File: src/rtl/pwm_peripheral.sv
// 16-channel PWM peripheral: shared prescaler and 256-step counter, per-channel
// enable / PWM-mode select, duty latched once per period, registered outputs.
module pwm_peripheral #(
  parameter int unsigned CLK_DIV = 13
) (
  input  logic        clk,
  input  logic        rst,
  input  logic [7:0]  en_reg_out_7_0,
  input  logic [7:0]  en_reg_out_15_8,
  input  logic [7:0]  en_reg_pwm_7_0,
  input  logic [7:0]  en_reg_pwm_15_8,
  input  logic [7:0]  pwm_duty_cycle,
  output logic [15:0] out,
  output logic        period_start
);

  localparam logic [15:0] PRESCALE_MAX = 16'(CLK_DIV - 1);

  logic [15:0] prescale_reg;
  logic [7:0]  step_reg;
  logic [7:0]  duty_shadow_reg;
  logic        started_reg;
  logic [15:0] out_reg;
  logic        period_start_reg;

  logic        step_tick;
  logic        period_wrap;
  logic        pwm_level;
  logic [15:0] en_out;
  logic [15:0] en_pwm;
  logic [15:0] out_next;

  assign en_out = {en_reg_out_15_8, en_reg_out_7_0};
  assign en_pwm = {en_reg_pwm_15_8, en_reg_pwm_7_0};

  assign step_tick   = started_reg && (prescale_reg == PRESCALE_MAX);
  assign period_wrap = step_tick && (step_reg == 8'hFF);

  // 0xFF is forced to constant high so full duty has no low step at 255.
  assign pwm_level = (duty_shadow_reg == 8'hFF) || (step_reg < duty_shadow_reg);

  generate
    for (genvar gi = 0; gi < 16; gi++) begin : g_chan
      assign out_next[gi] = en_out[gi] & (en_pwm[gi] ? pwm_level : 1'b1);
    end
  endgenerate

  always_ff @(posedge clk) begin
    if (rst) begin
      prescale_reg     <= '0;
      step_reg         <= '0;
      duty_shadow_reg  <= '0;
      started_reg      <= 1'b0;
      out_reg          <= '0;
      period_start_reg <= 1'b0;
    end else begin
      // The first edge out of reset only latches the duty; counting begins on
      // the next edge so the opening period is full length with the new duty.
      if (!started_reg) begin
        started_reg     <= 1'b1;
        duty_shadow_reg <= pwm_duty_cycle;
      end else begin
        prescale_reg <= step_tick ? 16'd0 : prescale_reg + 16'd1;
        if (step_tick) begin
          step_reg <= step_reg + 8'd1;
        end
        if (period_wrap) begin
          duty_shadow_reg <= pwm_duty_cycle;
        end
      end
      out_reg          <= out_next;
      period_start_reg <= started_reg && (prescale_reg == 16'd0) && (step_reg == 8'd0);
    end
  end

  assign out          = out_reg;
  assign period_start = period_start_reg;

endmodule

File: config.mk
export PLATFORM = ihp-sg13g2
export DESIGN_NAME = pwm_peripheral
export DESIGN_NICKNAME = d
export VERILOG_FILES = /design/src/rtl/pwm_peripheral.sv
export SDC_FILE = /design/constraint.sdc
export NUM_CORES = 1
export LEC_CHECK = 0
export BUFFER_PORTS_ARGS = -buffer_cell sg13g2_buf_2
export CAP_MARGIN = 30
export CORE_MARGIN = 25
export CORE_UTILIZATION = 45
export DETAILED_ROUTE_END_ITERATION = 7
export PLACE_DENSITY_LB_ADDON = 0.1
export SETUP_SLACK_MARGIN = 0.05
export SLEW_MARGIN = 10
export SYNTH_ARGS = -nofsm -noshare
export SYNTH_HDL_FRONTEND = slang
export SYNTH_SLANG_ARGS = --single-unit
File: constraint.sdc
create_clock -name clk -period 1.5 [get_ports clk]
set_clock_uncertainty 0.1 [all_clocks]
set_input_delay 0.075 -clock clk [delete_from_list [all_inputs] [get_ports clk]]
set_output_delay 0.075 -clock clk [all_outputs]
set_load 0.005 [all_outputs]
==> results by group, run 1 <==
Worst setup path
  • Worst Path Required: 1500 ps
  • Startpoint Class: flop
  • R2r worst-path depth: 6
  • Worst Setup End Kind: flop
  • Crit-path cells: and4_1, nand4_1, buf_2, nor4_1, nand3_1, o21ai_1
  • R2R Setup Slk: 140 ps
  • CP Class: reg -> reg
  • Slowest stage cell, crit path: dfrbpq_1
  • Largest stage delay, worst path: 270 ps
  • R2R Path End: step_reg[7]
  • CP Max Fanout: 7
  • CP Launch Point: step_reg[1]
  • CP endpoint: step_reg[7]
  • RR Startpoint: step_reg[1]
  • Arr. time, crit path: 1360 ps

STA
  • Fmax: 734.9 MHz
  • Max-fanout violation count: 0
  • Post-route minimum period: 1361 ps
  • Crit share post-route: 90.72%
  • Max_slew headroom: 88.09%
  • RSZ-0062 raised after global routing: yes
  • Final setup viols: 0
  • Worst-margin pin slew: 298.6 ps
  • Final setup TNS: 0 ps
  • Worst hold slack: 31.19 ps
  • Fin. Hold Viols: 0
  • Slew Limit Fails: 0

Floorplan
  • Core ar.: 9765 um2
  • Die width: 149.8 um
  • Tap cells: 0
  • # rows: 26
  • Initial Util: 45.91%
  • Die area: 22440 um2
  • Ports: 59
  • Die height: 149.8 um

Pwr
  • Power per cell area: 424.5 nW/um2
  • Internal Pwr Total: 2.227 mW
  • Clock group share of total power: 20.0%
  • Leak Pwr: 260.4 nW
  • Sequential power share: 70.9%
  • Psw: 0.4056 mW
  • Switching Share: 15.41%
  • VDD IR-drop max: 8.867 mV
  • Comb power frac: 9.1%
  • Total Power: 2.633 mW

Global route
  • GRT Total Usage: 5.428%
  • First-pass GRT wire length: 13590 um
  • Overflow after GRT: 0
  • Initial antenna violation count: 0
  • Vias in the first global route: 2181
  • Pin count of the biggest net entering global routing: 9

Worst hold path
  • Hold Crit Class: in -> reg

Final layout
  • Fill cell count: 487
  • Final nets: 459
  • Share of cells above drive strength 1: 17.34%
  • Area growth from synthesis to layout: 38.32%
  • ANT cells: 0

Logic synthesis
  • Post-synthesis sequential area ratio: 54.63%
  • Synth warn: 1
  • Distinct cell type count after synthesis: 28
  • Post-synthesis cell count: 255
  • Top-count cell post-synth: dfrbpq_1
  • Largest cells by area after synthesis: dfrbpq_1, nand2_1, nor2b_1
  • Yosys top cell by area: dfrbpq_1
  • Top_reg_cell synth: dfrbpq_1
  • Top cells by count, synth: dfrbpq_1, nand2_1, nor2_1
  • #FFs+latches synth: 50
  • Mapped Area: 4483 um2
  • Syn Area/Cell: 17.58 um2
  • Synth top area share: 54.63%

Placement
  • Port buffer count: 58
  • Placer Congestion: 0.5344
  • DP HPWL: 6279 um

CTS
  • Clk buf depth: 2
  • Total CTS buffers: 9
  • Clk pin slew, worst setup/hold paths: 50 ps
  • Clock tree from TritonCTS: built
  • H-tree levels: 3
  • Clock sinks: 50
  • Root Buffer Master: buf_4
  • Skew-Pair Late Insertion Delay: 220 ps

Drt
  • Final ANT Viol Nets: 0
  • Routed len/inst: 20.52 um
  • WL final: 8639 um
  • DR pass1 iterations: 4
  • Initial DRC count: 78
  • DRC viols: 0
  • Metal4 wire len: 94 um
  • Metal3 WL: 3274 um
  • WL Metal2: 5249 um
  • Via count: 2122
  • DR vias/cell: 5.040

Run status
  • Status: completed

Flow run
  • MaxCap Viol Count: 0
-- power groups by stage --
stage / Combinational [mW] / Clock (mW) / Sequential [mW]
after global placement: 0.171 / 0 / 1.89
after detailed placement: 0.172 / 0 / 1.89
after global routing: 0.266 / 0.600 / 1.87
after CTS: 0.237 / 0.549 / 1.86
after floorplan: 0.0948 / 0 / 1.89
final: 0.240 / 0.527 / 1.87
-- cells by family after synthesis --
group | after synthesis | synth area share [%]
AND/OR/NAND/NOR | 127 | 25.74
flip-flops | 50 | 54.63
AO/OA/AOI/OAI | 30 | 6.677
buffers and inverters | 20 | 3.319
XOR/XNOR | 18 | 5.828
multiplexers | 9 | 3.642
other | 1 | 0.1619
-- worst max-delay path, delay by kind of cell (launching register included) --
kind | cells | cell delay [ps]
AND/OR/NAND/NOR | 4 | 690
flip-flops | 1 | 270
AO/OA/AOI/OAI | 1 | 50
buffers and inverters | 1 | 110
-- through the flow --
step | instances | setup WS [ps] | util (%) | area, um2
after floorplan | 304 | 284.3 | - | 4839
after global routing | 421 | 9.800 | 63.51 | 6202
after global placement | 364 | 147.4 | 54.91 | 5362
final | 421 | 139.2 | 63.51 | 6202
after detailed placement | 364 | 93.20 | 54.91 | 5362
after CTS | 419 | 67.46 | 63.27 | 6178
-- worst min-delay path by stage --
stage | from | endpoint | slack (ps) | depth (start not counted)
after floorplan | en_reg_pwm_7_0[0] | out[0] | 50 | 1
after global placement | en_reg_pwm_7_0[7] | out[7] | 110 | 2
after detailed placement | en_reg_pwm_15_8[1] | out[9] | 110 | 2
after CTS | pwm_duty_cycle[2] | duty_shadow_reg[2] | 20 | 3
after global routing | pwm_duty_cycle[2] | duty_shadow_reg[2] | 10 | 3
final | pwm_duty_cycle[2] | duty_shadow_reg[2] | 30 | 3
-- final cells by class --
class                      count  area (um2)  share of cell area [%]
multi-input combinational    184        1878                   30.28
inverter                       9       48.99                  0.7899
timing repair buffer         113        1299                   20.95
tie                           50       362.9                   5.851
clock buffer                   9       130.6                   2.106
sequential                    50        2449                   39.50
clock inverter                 6       32.66                  0.5266
-- what timing repair did --
| item | in CTS | in global routing |
|---|---|---|
| hold buffers | 40 | 0 |
| setup endpoints to repair | 0 | 9 |
| gates resized for setup | 0 | 0 |
| setup buffers | 0 | 2 |
| hold endpoints to repair | 26 | 0 |
-- routing by layer --
layer   global-route usage, %  part of all wire [%]
Metal2                  15.13                    61
Metal3                  7.496                    38
Metal4                      0                   1.1
Metal5                      0                  0.24
-- cells in the final DEF, fill, tap and decap left out, drive strengths merged --
cell type	synthesis	routed
tiehi	1	50
nor3	4	4
a21oi	18	18
o21ai	5	5
xnor2	10	10
nand2	30	30
and4	6	6
nor2b	23	23
mux2	9	9
nand3	11	11
nand3b	1	1
a22oi	1	1
nand4	4	4
and2	2	2
xor2	8	8
nor4	12	12
buf	11	82
dfrbpq	50	50
dlygate4sd3	0	40
a21o	4	4
nor2	23	23
nand2b	9	9
and3	2	2
inv	9	15
a221oi	2	2
Power figures use the tool's default switching activity.
==> run 2: changes to the inputs <==
--- a/config.mk
+++ b/config.mk
@@ -9,8 +9,10 @@
 export CAP_MARGIN = 30
 export CORE_MARGIN = 25
 export CORE_UTILIZATION = 45
+export CTS_CLUSTER_SIZE = 6
 export DETAILED_ROUTE_END_ITERATION = 7
 export PLACE_DENSITY_LB_ADDON = 0.1
+export RECOVER_POWER = 50
 export SETUP_SLACK_MARGIN = 0.05
 export SLEW_MARGIN = 10
 export SYNTH_ARGS = -nofsm -noshare
==> results by group, run 2 (same netlist as run 1, synthesis figures left out) <==
Run status
  • Status: completed (unchanged)

STA
  • Max-fanout violation count: 0 (unchanged)
  • PnR worst setup slack: 139.0 ps (was 139.2 ps)
  • Fin. Hold Viols: 0 (unchanged)
  • Slew Limit Fails: 0 (unchanged)
  • Crit share post-route: 90.73% (was 90.72%)
  • Post-route minimum period: 1361 ps (about the same)
  • Final setup TNS: 0 ps (unchanged)
  • Worst-margin pin slew: 298.6 ps (about the same)
  • Fmax: 734.7 MHz (was 734.9 MHz)
  • Final setup viols: 0 (unchanged)
  • RSZ-0062 raised after global routing: yes (unchanged)
  • Max_slew headroom: 88.09% (about the same)

Final layout
  • ANT cells: 0 (unchanged)
  • Fin cells: 421 (unchanged)
  • Final nets: 459 (unchanged)
  • Final instance area: 6169 um2 (was 6202 um2)
  • Fill cell count: 496 (was 487)
  • Most frequent cells in the layout: dfrbpq_1, tiehi, buf_2, dlygate4sd3_1 (was buf_2, dfrbpq_1, tiehi, dlygate4sd3_1, nand2_1)
  • Share of cells above drive strength 1: 13.06% (was 17.34%)
  • Area growth from synthesis to layout: 37.60% (was 38.32%)

CTS
  • CTS resizes: 0 (unchanged)
  • Clk buf depth: 2 (unchanged)
  • Clock tree from TritonCTS: built (unchanged)
  • Root Buffer Master: buf_4 (unchanged)
  • Clk pin slew, worst setup/hold paths: 50 ps (about the same)
  • H-tree levels: 3 (unchanged)
  • Total CTS buffers: 9 (unchanged)
  • Clock sinks: 50 (unchanged)
  • Skew-Pair Late Insertion Delay: 230 ps (was 220 ps)

Worst setup path
  • R2R Path End: step_reg[7] (unchanged)
  • CP Max Fanout: 7 (unchanged)
  • R2R Setup Slk: 140 ps (about the same)
  • Worst Path Required: 1500 ps (about the same)
  • Startpoint Class: flop (unchanged)
  • Worst Setup End Kind: flop (unchanged)
  • CP Class: reg -> reg (unchanged)
  • R2r worst-path depth: 6 (unchanged)
  • RR Startpoint: step_reg[1] (unchanged)
  • Arr. time, crit path: 1360 ps (about the same)

Drt
  • Routed len/inst: 20.51 um (was 20.52 um)
  • DRC viols: 0 (unchanged)
  • Via count: 2121 (was 2122)
  • WL final: 8633 um (was 8639 um)
  • Metal4 wire len: 46 um (was 94 um)
  • Final ANT Viol Nets: 0 (unchanged)
  • DR vias/cell: 5.038 (was 5.040)
  • Initial DRC count: 91 (was 78)
  • WL Metal2: 5300 um (was 5249 um)
  • Metal3 WL: 3286 um (was 3274 um)
  • DR pass1 iterations: 4 (unchanged)

Placement
  • Port buffer count: 58 (unchanged)
  • Placed cell areas: 5362 um2 (unchanged)
  • DP HPWL: 6279 um (unchanged)
  • Placer Congestion: 0.5344 (unchanged)
  • Inst Count DP: 364 (unchanged)
  • Pre-CTS worst setup slack: 93.20 ps (unchanged)

Floorplan
  • Tap cells: 0 (unchanged)
  • Die width: 149.8 um (unchanged)
  • Initial Util: 45.91% (unchanged)
  • # rows: 26 (unchanged)
  • Core ar.: 9765 um2 (unchanged)
  • Die area: 22440 um2 (unchanged)
  • Die height: 149.8 um (unchanged)
  • Ports: 59 (unchanged)

Pwr
  • Internal Pwr Total: 2.220 mW (was 2.227 mW)
  • Comb power frac: 8.9% (was 9.1%)
  • Clock group share of total power: 20.1% (was 20.0%)
  • Sequential power share: 71.0% (was 70.9%)
  • Psw: 0.4076 mW (was 0.4056 mW)
  • Switching Share: 15.51% (was 15.41%)
  • Leak Pwr: 260.2 nW (was 260.4 nW)
  • VDD IR-drop max: 8.865 mV (was 8.867 mV)
  • Power per cell area: 426.0 nW/um2 (was 424.5 nW/um2)

Global route
  • First-pass GRT wire length: 13590 um (unchanged)
  • Overflow after GRT: 0 (unchanged)
  • Initial antenna violation count: 0 (unchanged)
  • GRT Total Usage: 5.428% (unchanged)
  • Pin count of the biggest net entering global routing: 9 (unchanged)
  • Vias in the first global route: 2181 (unchanged)

Worst hold path
  • Hold Crit Start: pwm_duty_cycle[2] (unchanged)
  • WHS Endpoint: duty_shadow_reg[2] (unchanged)
  • WHS Path Cells: 3 (unchanged)
  • Hold Crit Class: in -> reg (unchanged)

Flow run
  • MaxCap Viol Count: 0 (unchanged)
[run 2: final cells by class]
cell class              instances  area [um2]  area share (%)
flip-flops and latches         50        2449           39.71
multi-input cells             184        1878           30.44
clock inverters                 6       32.66          0.5294
tie cells                      50       362.9           5.882
clock buffers                   9       130.6           2.118
inverters                       9       48.99          0.7941
repair buffers                113        1266           20.53
[run 2: worst max-delay path by stage]
stage | cells past startpoint | to | start | slack, ps
after CTS | 5 | step_reg[7] | step_reg[1] | 70
final | 6 | step_reg[7] | step_reg[1] | 140
after global routing | 5 | step_reg[7] | prescale_reg[10] | 10
after floorplan | 6 | duty_shadow_reg[4] | step_reg[1] | 280
after detailed placement | 5 | step_reg[7] | step_reg[0] | 90
after global placement | 5 | duty_shadow_reg[5] | step_reg[1] | 150
[run 2: per-layer routing]
layer / global-route usage, % / vias up / share of wire [%]
Metal5: 0 / - / 0
Metal4: 0 / 0 / 0.53
Metal3: 7.496 / 18 / 38
Metal2: 15.13 / 923 / 61
Metal1: - / 1180 / -
[run 2: through the flow]
stage	utilization [%]	power [mW]	hold WS, ps
floorplan	-	1.982	45.54
global placement	54.91	2.062	105.7
detailed placement	54.91	2.063	107.2
CTS	63.27	2.650	16.90
global route	63.17	2.727	10.87
finish	63.17	2.628	27.72
[run 2: worst max-delay path: stages (launching register included)]
cell,delay (ps)
dfrbpq_1,270
and4_1,210
nand4_1,100
buf_2,110
nor4_1,240
nand3_1,140
o21ai_1,50
[run 2: timing repair]
| item | in CTS | in global routing |
|---|---|---|
| endpoints found under the hold margin | 26 | 0 |
| setup buffers | 0 | 2 |
| hold buffers | 40 | 0 |
| setup endpoints to repair | 0 | 9 |
[run 2: power by group through the flow]
stage          Clock [mW]  Combinational [mW]  Sequential, mW
2_1_floorplan           0              0.0948            1.89
3_3_place_gp            0               0.171            1.89
3_5_place_dp            0               0.172            1.89
4_1_cts             0.549               0.237            1.86
5_1_grt             0.600               0.261            1.87
6_report            0.529               0.234            1.87
==> run 3: changes to the inputs <==
--- a/config.mk
+++ b/config.mk
@@ -11,9 +11,10 @@
 export CORE_UTILIZATION = 45
 export CTS_CLUSTER_SIZE = 6
 export DETAILED_ROUTE_END_ITERATION = 7
+export HOLD_SLACK_MARGIN = 0.1
 export PLACE_DENSITY_LB_ADDON = 0.1
 export RECOVER_POWER = 50
-export SETUP_SLACK_MARGIN = 0.05
+export SETUP_SLACK_MARGIN = 0.2
 export SLEW_MARGIN = 10
 export SYNTH_ARGS = -nofsm -noshare
 export SYNTH_HDL_FRONTEND = slang
==> results by group, run 3 (same netlist as run 1, synthesis figures left out) <==
Worst setup path
  • CP Class: reg -> reg (unchanged)
  • Worst Path Required: 1510 ps (was 1500 ps)
  • Worst Setup End Kind: flop (unchanged)
  • Startpoint Class: flop (unchanged)
  • CP Max Fanout: 7 (unchanged)
  • Arr. time, crit path: 1310 ps (was 1360 ps)

Placement
  • Placer Congestion: 0.5344 (unchanged)
  • Inst Count DP: 364 (unchanged)
  • Port buffer count: 58 (unchanged)
  • DP HPWL: 6279 um (unchanged)

STA
  • Slew Limit Fails: 0 (unchanged)
  • Max-fanout violation count: 0 (unchanged)
  • Crit share post-route: 87.16% (was 90.73%)
  • RSZ-0062 raised after global routing: yes (unchanged)
  • Fmax: 764.9 MHz (was 734.7 MHz)
  • Max_slew headroom: 90.65% (was 88.09%)
  • Final setup viols: 0 (unchanged)
  • Final setup TNS: 0 ps (unchanged)
  • Post-route minimum period: 1307 ps (was 1361 ps)
  • Worst-margin pin slew: 234.4 ps (was 298.6 ps)
  • Fin. Hold Viols: 0 (unchanged)

Pwr
  • Psw: 0.4117 mW (was 0.4076 mW)
  • Power per cell area: 414.9 nW/um2 (was 426.0 nW/um2)
  • Comb power frac: 9.4% (was 8.9%)
  • Sequential power share: 70.6% (was 71.0%)
  • Internal Pwr Total: 2.233 mW (was 2.220 mW)
  • Clock group share of total power: 20.0% (was 20.1%)
  • Leak Pwr: 251.6 nW (was 260.2 nW)
  • VDD IR-drop max: 7.308 mV (was 8.865 mV)
  • Switching Share: 15.57% (was 15.51%)
  • Total Power: 2.645 mW (was 2.628 mW)

Global route
  • Overflow after GRT: 0 (unchanged)
  • Pin count of the biggest net entering global routing: 9 (unchanged)
  • Initial antenna violation count: 0 (unchanged)
  • First-pass GRT wire length: 13880 um (was 13590 um)
  • GRT Total Usage: 5.555% (was 5.428%)
  • Vias in the first global route: 2219 (was 2181)

Floorplan
  • Ports: 59 (unchanged)
  • Initial Util: 45.91% (unchanged)
  • Die area: 22440 um2 (unchanged)
  • Core ar.: 9765 um2 (unchanged)
  • # rows: 26 (unchanged)
  • Die width: 149.8 um (unchanged)
  • Die height: 149.8 um (unchanged)
  • Tap cells: 0 (unchanged)

Drt
  • Metal4 wire len: 109 um (was 46 um)
  • WL Metal2: 5494 um (was 5300 um)
  • Via count: 2162 (was 2121)
  • DR pass1 iterations: 4 (unchanged)
  • DR vias/cell: 4.970 (was 5.038)
  • Metal3 WL: 3313 um (was 3286 um)
  • Routed len/inst: 20.50 um (was 20.51 um)
  • Final ANT Viol Nets: 0 (unchanged)
  • Initial DRC count: 99 (was 91)
  • WL final: 8917 um (was 8633 um)
  • DRC viols: 0 (unchanged)

Final layout
  • Most common cell after layout, fill and taps aside: tiehi
  • Final nets: 473 (was 459)
  • Register Area: 2466 um2 (was 2449 um2)
  • Share of cells above drive strength 1: 15.63% (was 13.06%)
  • Most frequent cells in the layout: tiehi, dlygate4sd3_1, dfrbpq_1, buf_2, buf_1 (was dfrbpq_1, tiehi, buf_2, dlygate4sd3_1)
  • Fill cell count: 480 (was 496)
  • Area of the multi-input gates: 1914 um2 (was 1878 um2)
  • ANT cells: 0 (unchanged)
  • Area growth from synthesis to layout: 42.21% (was 37.60%)
  • Fin cells: 435 (was 421)

CTS
  • Clock sinks: 50 (unchanged)
  • Total CTS buffers: 9 (unchanged)
  • Root Buffer Master: buf_4 (unchanged)
  • Clock tree from TritonCTS: built (unchanged)
  • Clk pin slew, worst setup/hold paths: 50 ps (about the same)
  • Clk buf depth: 2 (unchanged)
  • Skew-Pair Late Insertion Delay: 230 ps (about the same)
  • H-tree levels: 3 (unchanged)

Flow run
  • MaxCap Viol Count: 0 (unchanged)

Worst hold path
  • Hold Crit Class: in -> reg (unchanged)

Run status
  • Status: completed (unchanged)
run 3: cell types whose count changed in the layout (fill, tap and decap cells not counted), sizes merged:
cell,delta
buf,+8
dlygate4sd3,+6
run 3: final cells by class:
type	instances	share of cell area [%]
Sequential cell	50	38.67
Multi-Input combinational cell	184	30.02
Timing Repair Buffer	127	22.28
Tie cell	50	5.692
Clock buffer	9	2.049
Inverter	9	0.7684
Clock inverter	6	0.5122
run 3: routing by layer:
metal	track usage [%]	share of wire, %	vias up
Metal5	0	0	-
Metal4	0.04186	1.2	0
Metal3	7.544	37	18
Metal2	15.61	62	935
Metal1	-	-	1209
run 3: critical path, stage by stage (launching register included):
cell,delay (ps)
dfrbpq_1,230
and3_1,190
and4_1,270
buf_1,130
nand3_1,100
xor2_1,110
nor2_1,50
run 3: stage by stage:
step | setup slack, ps | hold slack (ps) | cell area, um2 | util (%)
4_1_cts | 195.6 | 143.2 | 6352 | 65.05
6_report | 192.6 | 171.8 | 6376 | 65.29
5_1_grt | 96.56 | 204.2 | 6376 | 65.29
3_5_place_dp | 93.20 | 107.2 | 5362 | 54.91
2_1_floorplan | 284.3 | 45.54 | 4839 | -
3_3_place_gp | 147.4 | 105.7 | 5362 | 54.91
run 3: repair_timing:
action | 4_1_cts | 5_1_grt
pin swaps | 4 | 3
hold buffers | 46 | 0
setup buffers | 4 | 6
gates cloned | 0 | 0
endpoints found under the hold margin | 28 | 0
endpoints found under the setup margin | 25 | 34
gates resized for setup | 11 | 8
run 3: power groups by stage:
stage / Clock, mW / Combinational [mW] / Sequential [mW]
2_1_floorplan: 0 / 0.0948 / 1.89
6_report: 0.530 / 0.248 / 1.87
4_1_cts: 0.549 / 0.252 / 1.87
5_1_grt: 0.601 / 0.276 / 1.87
3_5_place_dp: 0 / 0.172 / 1.89
3_3_place_gp: 0 / 0.171 / 1.89
run 3: worst paths after layout:
path / start / depth (start not counted) / slack [ps] / to
max: prescale_reg[0] / 6 / 190 / prescale_reg[8]
min: rst / 3 / 170 / started_reg
max reg2reg: prescale_reg[0] / 6 / 190 / prescale_reg[8]
min reg2reg: step_reg[3] / 2 / 240 / step_reg[3]
